<file path="config.mk">
export PLATFORM = asap7
export DESIGN_NAME = bk_test_pulse_gen_nch
export DESIGN_NICKNAME = d
export VERILOG_FILES = /design/src/rtl/bk_test_pulse_gen_nch.sv
export SDC_FILE = /design/constraint.sdc
export NUM_CORES = 1
export LEC_CHECK = 0
export ABC_AREA = 1
export ABC_CLOCK_PERIOD_IN_PS = 1858
export BUFFER_PORTS_ARGS = -buffer_cell BUFx2_ASAP7_75t_R
export CORE_MARGIN = 0.75
export CORE_UTILIZATION = 52
export CORNER = WC
export CTS_CLUSTER_DIAMETER = 30
export DETAILED_ROUTE_END_ITERATION = 12
export PLACE_DENSITY = 0.71
export SLEW_MARGIN = 20
export SYNTH_ARGS = -nofsm -noshare
export SYNTH_HDL_FRONTEND = slang
export SYNTH_SLANG_ARGS = --single-unit
</file>
<file path="constraint.sdc">
# times in ps, capacitances in fF
create_clock -name i_clk_25m -period 1858 [get_ports i_clk_25m]
set_input_delay 185.8 -clock i_clk_25m [delete_from_list [all_inputs] [get_ports i_clk_25m]]
set_output_delay 185.8 -clock i_clk_25m [all_outputs]
set_load 1 [all_outputs]
</file>
<file path="src/rtl/bk_test_pulse_gen_nch.sv">
// Multi-channel breakdown-test feedback pulse generator on the 25 MHz domain.
// Run-time period/width/delay/stagger, continuous or counted-burst operation.
`timescale 1ns/1ps

module bk_test_pulse_gen_nch #(
    parameter int CH_NUM = 4,
    parameter int CNT_W  = 20,
    parameter int CNT_P  = 16
) (
    input  logic              i_clk_25m,
    input  logic              i_rst,
    input  logic              i_start,
    input  logic              i_stop,
    input  logic              i_mode,
    input  logic [7:0]        i_burst_num,
    input  logic [CNT_W-1:0]  i_period,
    input  logic [CNT_W-1:0]  i_width,
    input  logic [CNT_W-1:0]  i_delay,
    input  logic [CNT_W-1:0]  i_stagger,
    input  logic [CH_NUM-1:0] i_ch_mask,
    output logic [CH_NUM-1:0] o_bk_pulse,
    output logic              o_busy,
    output logic              o_done,
    output logic              o_err,
    output logic [CNT_P-1:0]  o_period_cnt
);

    localparam int               WIDE_W     = CNT_W + 8;
    localparam logic [CNT_W-1:0] PERIOD_MIN = {{(CNT_W-2){1'b0}}, 2'b10};
    localparam logic [CNT_W-1:0] CNT_ONE    = {{(CNT_W-1){1'b0}}, 1'b1};
    localparam logic [CNT_P-1:0] PCNT_ONE   = {{(CNT_P-1){1'b0}}, 1'b1};

    typedef enum logic [1:0] {
        ST_IDLE = 2'b00,
        ST_RUN  = 2'b01,
        ST_DONE = 2'b10
    } state_t;

    state_t             state_r;
    logic [CNT_W-1:0]   cnt_r;
    logic [CNT_W-1:0]   pmax_r;
    logic               mode_r;
    logic [7:0]         burst_last_r;
    logic [CH_NUM-1:0]  mask_r;
    logic               stop_pend_r;
    logic [CNT_W-1:0]   start_r [CH_NUM];
    logic [CNT_W-1:0]   end_r   [CH_NUM];
    logic [CH_NUM-1:0]  pulse_r;
    logic               busy_r;
    logic               done_r;
    logic               err_r;
    logic [CNT_P-1:0]   period_cnt_r;

    logic [WIDE_W-1:0]  acc_s;
    logic [WIDE_W-1:0]  last_s;
    logic [CNT_W-1:0]   start_s [CH_NUM];
    logic [CNT_W-1:0]   end_s   [CH_NUM];
    logic               cfg_bad_s;

    // Channel offsets by accumulation and start-time config validation at full width
    always_comb begin
        acc_s  = {8'b0, i_delay};
        last_s = '0;
        for (int k = 0; k < CH_NUM; k++) begin
            start_s[k] = acc_s[CNT_W-1:0];
            end_s[k]   = acc_s[CNT_W-1:0] + i_width;
            last_s     = acc_s;
            acc_s      = acc_s + {8'b0, i_stagger};
        end
        // The last channel has the latest end; it must fall within cnt = period-1.
        cfg_bad_s = (i_period < PERIOD_MIN) ||
                    (i_width == '0) ||
                    (i_mode && (i_burst_num == 8'd0)) ||
                    ((last_s + {8'b0, i_width}) >= {8'b0, i_period});
    end

    // Run FSM: phase counter, channel pulse drivers and all registered outputs
    always_ff @(posedge i_clk_25m) begin
        if (i_rst) begin
            state_r      <= ST_IDLE;
            cnt_r        <= '0;
            pmax_r       <= '0;
            mode_r       <= 1'b0;
            burst_last_r <= 8'd0;
            mask_r       <= '0;
            stop_pend_r  <= 1'b0;
            for (int k = 0; k < CH_NUM; k++) begin
                start_r[k] <= '0;
                end_r[k]   <= '0;
            end
            pulse_r      <= '0;
            busy_r       <= 1'b0;
            done_r       <= 1'b0;
            err_r        <= 1'b0;
            period_cnt_r <= '0;
        end else begin
            case (state_r)
                ST_IDLE: begin
                    done_r <= 1'b0;
                    err_r  <= i_start && cfg_bad_s;
                    if (i_start && !cfg_bad_s) begin
                        state_r      <= ST_RUN;
                        busy_r       <= 1'b1;
                        cnt_r        <= '0;
                        pmax_r       <= i_period - CNT_ONE;
                        mode_r       <= i_mode;
                        burst_last_r <= i_burst_num - 8'd1;
                        mask_r       <= i_ch_mask;
                        stop_pend_r  <= 1'b0;
                        period_cnt_r <= '0;
                        for (int k = 0; k < CH_NUM; k++) begin
                            start_r[k] <= start_s[k];
                            end_r[k]   <= end_s[k];
                        end
                    end
                end
                ST_RUN: begin
                    stop_pend_r <= stop_pend_r || i_stop;
                    for (int k = 0; k < CH_NUM; k++) begin
                        if (mask_r[k] && (cnt_r == start_r[k])) begin
                            pulse_r[k] <= 1'b1;
                        end else if (cnt_r == end_r[k]) begin
                            pulse_r[k] <= 1'b0;
                        end
                    end
                    if (cnt_r == pmax_r) begin
                        cnt_r <= '0;
                        if (period_cnt_r != '1) begin
                            period_cnt_r <= period_cnt_r + PCNT_ONE;
                        end
                        // A stop seen during this period, or the last burst period, ends the run here.
                        if (stop_pend_r || i_stop ||
                            (mode_r && (period_cnt_r == CNT_P'(burst_last_r)))) begin
                            state_r <= ST_DONE;
                            busy_r  <= 1'b0;
                            done_r  <= 1'b1;
                            pulse_r <= '0;
                        end
                    end else begin
                        cnt_r <= cnt_r + CNT_ONE;
                    end
                end
                ST_DONE: begin
                    done_r      <= 1'b0;
                    stop_pend_r <= 1'b0;
                    state_r     <= ST_IDLE;
                end
                default: begin
                    state_r <= ST_IDLE;
                    busy_r  <= 1'b0;
                    done_r  <= 1'b0;
                    err_r   <= 1'b0;
                    pulse_r <= '0;
                end
            endcase
        end
    end

    assign o_bk_pulse   = pulse_r;
    assign o_busy       = busy_r;
    assign o_done       = done_r;
    assign o_err        = err_r;
    assign o_period_cnt = period_cnt_r;

endmodule
</file>
==> results.toml, run 1 <==
[status]
result_of_the_run = "complete, no violations"

[final_layout]
final.fill_count = 3129
finalNonFillerCells = 2831
multi_input_comb_area_um2 = 223.6
final_nets = 2759
drive_gt1_share_pct = 26.80
seqCellArea_um2 = 68.53
num_antenna_cells = 0
syn_to_final_growth_pct = 3.249

[detailed_routing]
vias = 22774
drt_drc_violations_left = 0
wl_um = 7744
routed_wire_length_per_instance_um = 2.735
detail_route.first_pass.iterations = 6
avgViaCountPerCell = 8.045
drt_iter0_markers = 407
final_antenna_net_count = 0

[placed_design]
port_buffers = 119
dpl_wire_length_um = 6421
post-place-cells = 2804
gp_congestion = 0.6192

[synth]
synth_top_area_share_pct = 21.39
most_common_cell_in_the_synthesized_netlist = "INVx1_ASAP7_75t_R"
syn-instance-count = 2583
async_sr_flop_fraction_pct = 0
ys.flop_type = "DFFHQNx1_ASAP7_75t_R"
synth.largest_area_cell = "DFFHQNx1_ASAP7_75t_R"
synthDistinctLibCells = 42
synth.cell_area_um2 = 320.4
ys_ff_latch = 235
seq_area_frac_synth_pct = 21.39
yosys_warnings = 1
synth.net_count = 2701
netlist_top_cells_area = "DFFHQNx1_ASAP7_75t_R, XOR2x2_ASAP7_75t_R, AOI21x1_ASAP7_75t_R, NAND2x1_ASAP7_75t_R, OAI21x1_ASAP7_75t_R"
synth_common_cells = "INVx1_ASAP7_75t_R, NAND2x1_ASAP7_75t_R, XOR2x2_ASAP7_75t_R, DFFHQNx1_ASAP7_75t_R, NOR2x1_ASAP7_75t_R"
synth.avg_cell_area_um2 = 0.1240

[clock_tree]
clk_latency_ps = 120
cts_root_buffer_type = "BUFx8_ASAP7_75t_R"
clk_path_buf_depth = 3
clk_pin_slew_worst_paths_ps = 22
cts_post_setup_buffers_inserted = 0
hold_buffers = 0
cts_buffers = 15
ctsResizeCount = 0
tritoncts = "done"
numClockSinks = 235
max_h_tree_level = 1

[grt]
globalRouteTotalUtil_pct = 13.19
grt_max_degree = 68
first_global_vias = 20509
grt-ovfl-total = 0
grt_first_pass_wirelength_um = 11560

[sta]
setup_viol_count_final = 0
tightestPinTransition_ps = 265.8
timing.final.hold_violations = 0
max_slew_margin_pct = 16.92
worst_clock_skew_ps = 13.00
maxClockFrequency_mhz = 567.7
time_the_worst_path_needs_with_i_o_delays_and_setup_ps = 1762
pins_over_slew_limit = 0
final_min_period_over_clock_period_pct = 94.81
final.setup.tns_ps = 0
grt_setup_unrepaired = "no"

[hold_path]
hold_depth = 1
worst_hold_path.endpoint = "o_bk_pulse[2]"
worstHoldPathType = "reg2reg"
min-delay-start = "o_bk_pulse[2]"

[critical_path]
cpMaxStageDelayCell = "FAx1_ASAP7_75t_R"
reg2reg_depth = 15
crit_path_frequent_cell = "NAND2x1_ASAP7_75t_R"
timing.rr.start = "cnt_r[2]"
critical_path_arrival_ps = 1853
worst_path_largest_cell_delay_ps = 156
r2r_setup_slack_ps = 928
worst_r2r_endpoint = "cnt_r[19]"
timing.critical_path.from_type = "input pin"
worst_ep_required_time_ps = 1949
end_kind = "flop"
timing.critical_path.fanout_max = 67
worstSetupPathType = "in2reg"

[die]
initial_utilization_pct = 52.61
rows = 91
die_w_um = 26.32
floorplan.io_pins = 120
die-area_um2 = 692.8
die_h_um = 26.32
core-area_um2 = 609.0

[power_and_ir_drop]
power_density_nw_per_um2 = 2042
leakage_nw = 3801
power.total_mw = 0.6756
peakVddDrop_mv = 0.9409

[run]
cap_viol_max_count = 0
-- state kept, by name (all words and copies together) (netlist names), 2 cells and up --
register      flops
start_r          78
pmax_r           20
o_period_cnt     16
o_bk_pulse        4
cnt_r            20
end_r            78
burst_last_r      8
mask_r            4
state_r           2
-- kinds of logic after synthesis --
| logic type | share of synthesized area, % |
|---|---|
| xor gates and xnor gates | 15.87 |
| DFF | 21.39 |
| and+or+nand+nor | 24.07 |
| AOI/OAI and AO/OA | 27.89 |
| buffers and inverters | 8.824 |
| adders and majority gates | 1.952 |
-- critical path, delay by kind of cell --
| family | cells | cell delay [ps] |
|---|---|---|
| adder cells (fa/ha/maj) | 1 | 156 |
| buffers and inverters | 8 | 357 |
| AND/OR/NAND/NOR | 14 | 536 |
| AO/OA/AOI/OAI | 11 | 510 |
| XOR/XNOR | 1 | 67 |
-- through the flow --
stage	setup WS, ps	utilization [%]	instance area [um2]	hold slack, ps
floorplan	233.3	-	320.4	74.09
detailed placement	-5.329	53.45	325.5	77.02
global placement	19.67	53.45	325.5	76.03
CTS	117.5	54.29	330.6	77.18
global route	25.67	54.32	330.8	78.58
finish	96.49	54.32	330.8	77.26
-- where the power goes --
part / leakage (nW) / switching (mW) / internal, mW
Combinational: 3100 / 0.246 / 0.169
Sequential: 597 / 0.0173 / 0.156
Clock: 106 / 0.0413 / 0.0423
-- routing by layer --
layer | wire, um | vias up | part of all wire (%) | global-route usage [%]
M1 | - | 8652 | - | -
M2 | 2920 | 12784 | 38 | 30.99
M3 | 4004 | 1220 | 52 | 28.94
M4 | 650 | 118 | 8.4 | 1.575
M5 | 169 | 0 | 2.2 | 1.728
M6 | 0 | 0 | 0 | 0
M7 | 0 | - | 0 | 0
-- layout make-up --
type / count / area share (%)
inverters: 365 / 4.941
flip-flops and latches: 235 / 20.72
clock inverters: 4 / 0.08816
clock buffers: 21 / 1.468
multi-input cells: 1870 / 67.59
well taps: 182 / 1.604
repair buffers: 154 / 3.592
-- placed cells by master, fill, tap and decap left out, types with 15 or more instances in the layout --
cell type	n
NOR2x1_ASAP7_75t_R	234
OR5x1_ASAP7_75t_R	20
OAI22x1_ASAP7_75t_R	129
OAI21x1_ASAP7_75t_R	176
XOR2x2_ASAP7_75t_R	243
FAx1_ASAP7_75t_R	21
NAND2x1_ASAP7_75t_R	246
OA21x2_ASAP7_75t_R	36
AO21x1_ASAP7_75t_R	67
BUFx2_ASAP7_75t_R	146
NOR3x1_ASAP7_75t_R	22
INVx1_ASAP7_75t_R	351
AND2x2_ASAP7_75t_R	87
OR3x1_ASAP7_75t_R	33
DFFHQNx1_ASAP7_75t_R	235
XNOR2x2_ASAP7_75t_R	74
AO22x1_ASAP7_75t_R	59
AO221x1_ASAP7_75t_R	25
AND3x1_ASAP7_75t_R	29
AOI21x1_ASAP7_75t_R	195
NAND3x1_ASAP7_75t_R	57
AO22x2_ASAP7_75t_R	29
MAJx2_ASAP7_75t_R	15
-- worst max path at each step --
stage / slack (ps) / cells after the start / startpoint / endpoint
after global routing: 26 / 35 / i_stagger[1] / start_r[0][12]
after CTS: 118 / 35 / i_stagger[1] / start_r[0][12]
after detailed placement: -5 / 35 / i_stagger[1] / start_r[0][12]
after floorplan: 233 / 36 / i_delay[1] / end_r[0][10]
final: 96 / 35 / i_stagger[1] / start_r[0][12]
after global placement: 20 / 35 / i_stagger[1] / start_r[0][12]
Note: power is estimated with default switching activity, not from simulation.
==> run 2: changes to the inputs <==
--- a/config.mk
+++ b/config.mk
@@ -5,7 +5,6 @@
 export SDC_FILE = /design/constraint.sdc
 export NUM_CORES = 1
 export LEC_CHECK = 0
-export ABC_AREA = 1
 export ABC_CLOCK_PERIOD_IN_PS = 1858
 export BUFFER_PORTS_ARGS = -buffer_cell BUFx2_ASAP7_75t_R
 export CORE_MARGIN = 0.75
==> run 2 against run 1 <==
  * Final cell count shrank 12%
  * Worst setup slack lost 32 ps
  * Critical path depth shrank 1
  * Combinational power grew 12%
  * Core utilization grew 0.60 points
  * Count of clock-buffer cells in the layout grew 3
  * Via count shrank 2.6%
  * Die area shrank 4.5%
  * Synthesized cell count shrank 14%
  * Clock skew shrank 1.2 ps
  * Flip-flop and latch count is the same
==> results.toml, run 2 <==
[power_and_ir_drop]
power_frac_seq_pct = 24.4
leakage_nw = 3923
comb_power_share_pct = 62.0
power_density_nw_per_um2 = 2368
net_switching_mw = 0.3005
power.total_mw = 0.7560
p_int_mw = 0.4516
netSwitchingFraction_pct = 39.75
clkPwrFrac_pct = 13.7
peakVddDrop_mv = 0.8073

[critical_path]
timing.critical_path.fanout_max = 18
timing.critical_path.from_type = "input pin"
critical_path.top_delay_family = "compound AO/OA/AOI/OAI gates"
end_kind = "flop"
critPathLaunch = "i_stagger[1]"
timing.rr.start = "cnt_r[1]"
critical_path_arrival_ps = 1884
worst_path_largest_cell_delay_ps = 86
cpMaxStageDelayCell = "FAx1_ASAP7_75t_R"
cp_num_buf_inv = 7
worstSetupPathType = "in2reg"
worst_ep_required_time_ps = 1949

[hold_path]
worstHoldPathType = "reg2reg"
min-delay-start = "mode_r"

[placed_design]
post-place-cells = 2463
port_buffers = 119
placed_cell_area_um2 = 312.2
gp_congestion = 0.6042
dpl_wire_length_um = 6152

[synth]
seq_area_frac_synth_pct = 22.45
synth_top_area_share_pct = 22.45
ys_ff_latch = 235
ys.flop_type = "DFFHQNx1_ASAP7_75t_R"
synth.avg_cell_area_um2 = 0.1372
netlist_top_cells_area = "DFFHQNx1_ASAP7_75t_R, XNOR2x2_ASAP7_75t_R, XOR2x2_ASAP7_75t_R, OAI22x1_ASAP7_75t_R, MAJx2_ASAP7_75t_R"
synth.cell_area_um2 = 305.2
syn-instance-count = 2224
synth.net_count = 2342
synth.largest_area_cell = "DFFHQNx1_ASAP7_75t_R"
synthDistinctLibCells = 52
yosys_warnings = 1
synth_common_cells = "DFFHQNx1_ASAP7_75t_R, XNOR2x2_ASAP7_75t_R, INVx1_ASAP7_75t_R, XOR2x2_ASAP7_75t_R, OAI22x1_ASAP7_75t_R"
async_sr_flop_fraction_pct = 0
most_common_cell_in_the_synthesized_netlist = "DFFHQNx1_ASAP7_75t_R"

[detailed_routing]
avgViaCountPerCell = 8.902
route.m3.wl_um = 3780
drt_iter0_markers = 594
routed_wire_length_per_instance_um = 3.018
detail_route.first_pass.iterations = 4
drt_drc_violations_left = 0
vias = 22176
final_antenna_net_count = 0
drt-m2-wl_um = 2852
wl_um = 7518
wl_m4_um = 742

[sta]
time_the_worst_path_needs_with_i_o_delays_and_setup_ps = 1794
final_min_period_over_clock_period_pct = 96.53
tightestPinTransition_ps = 252.7
maxClockFrequency_mhz = 557.5
pins_over_slew_limit = 0
setup_viol_count_final = 0
grt_setup_unrepaired = "no"
worst_clock_skew_ps = 11.77
max_slew_margin_pct = 21.02
timing.final.hold_violations = 0

[final_layout]
seqCellArea_um2 = 68.53
syn_to_final_growth_pct = 4.600
multi_input_comb_area_um2 = 211.8
most_frequent_cells_in_the_layout = "DFFHQNx1_ASAP7_75t_R, XNOR2x2_ASAP7_75t_R, INVx1_ASAP7_75t_R, XOR2x2_ASAP7_75t_R, OAI22x1_ASAP7_75t_R"
final_nets = 2421
finalNonFillerCells = 2491
num_antenna_cells = 0
final_cell_area_um2 = 319.3
drive_gt1_share_pct = 44.62
postLayoutCoreUtil_pct = 54.92
reg.largest.list = "end_r: 78 flops, start_r: 78 flops"
leading_cell_type_in_the_layout_fill_and_taps_excluded = "DFFHQNx1_ASAP7_75t_R"
final.fill_count = 2892

[die]
rows = 89
initial_utilization_pct = 52.50
core-area_um2 = 581.3
floorplan.io_pins = 120
die_h_um = 25.73
die-area_um2 = 661.9
die_w_um = 25.73

[clock_tree]
clk_path_buf_depth = 3
cts_buffers = 16
tritoncts = "done"
ctsResizeCount = 0
cts_post_setup_buffers_inserted = 0
numClockSinks = 235
cts_root_buffer_type = "BUFx8_ASAP7_75t_R"
clk_latency_ps = 122
clk_pin_slew_worst_paths_ps = 23
hold_buffers = 0
max_h_tree_level = 1

[grt]
grt_max_degree = 31
first_global_vias = 19620
grt_first_pass_wirelength_um = 11180
grt-ovfl-total = 0
globalRouteTotalUtil_pct = 13.23

[status]
result_of_the_run = "complete, no violations"

[run]
cap_viol_max_count = 0
## run 2: worst paths after layout
| path | end | slack (ps) | cells after the start |
|---|---|---|---|
| setup reg to reg | cnt_r[19] | 951 | 14 |
| setup / recovery | end_r[0][8] | 64 | 34 |
| hold reg to reg | mode_r | 78 | 1 |
| hold / removal | mode_r | 78 | 1 |
## run 2: power by group through the flow
stage | Clock, mW | Combinational, mW | Sequential [mW]
finish | 0.103 | 0.469 | 0.184
global route | 0.107 | 0.483 | 0.185
CTS | 0.103 | 0.464 | 0.184
detailed placement | 0 | 0.463 | 0.188
global placement | 0 | 0.459 | 0.188
floorplan | 0 | 0.409 | 0.182
## run 2: worst register-to-register path, stage delays in order (launching register included)
cell                  delay (ps)
DFFHQNx1_ASAP7_75t_R         150
INVx1_ASAP7_75t_R             60
AND3x1_ASAP7_75t_R            79
NAND2x1_ASAP7_75t_R           38
OR4x1_ASAP7_75t_R             81
OR3x1_ASAP7_75t_R             64
OR2x2_ASAP7_75t_R             49
OR3x1_ASAP7_75t_R             64
OR3x1_ASAP7_75t_R             59
OR3x1_ASAP7_75t_R             56
OR3x1_ASAP7_75t_R             63
NOR2x1_ASAP7_75t_R            29
NOR2x1_ASAP7_75t_R            23
AO21x1_ASAP7_75t_R            37
AO32x1_ASAP7_75t_R            46
## run 2: final cells by class
class | count | area share, %
multi-input cells | 1642 | 66.33
flip-flops and latches | 235 | 21.46
repair buffers | 218 | 5.713
inverters | 190 | 2.640
clock buffers | 24 | 2.037
well taps | 178 | 1.626
clock inverters | 4 | 0.1872
## run 2: metrics by stage
stage | hold WS [ps] | TNS [ps] | setup WS, ps
3_5_place_dp | 78.57 | -4206 | -29.75
3_3_place_gp | 77.62 | -900.2 | -10.13
4_1_cts | 78.69 | 0 | 90.11
5_1_grt | 81.23 | 0 | 36.39
6_report | 78.17 | 0 | 64.42
2_1_floorplan | 72.37 | -292.6 | -3.972
## run 2: logic make-up (layout without fill, tap and decap cells)
group | count (synthesis) | after routing | share of synthesized area (%)
buffers and inverters | 347 | 436 | 8.192
AO/OA/AOI/OAI | 574 | 574 | 25.24
adder cells (fa/ha/maj) | 127 | 127 | 5.962
flip-flops | 235 | 235 | 22.45
XOR/XNOR | 392 | 392 | 20.62
AND/OR/NAND/NOR | 549 | 549 | 17.53
## run 2: routing by layer
| layer | global-route usage, % | share of wire, % |
|---|---|---|
| M2 | 31.85 | 38 |
| M7 | 0 | 0 |
| M4 | 2.217 | 9.9 |
| M3 | 27.88 | 50 |
| M6 | 0 | 0.040 |
| M5 | 1.761 | 1.8 |
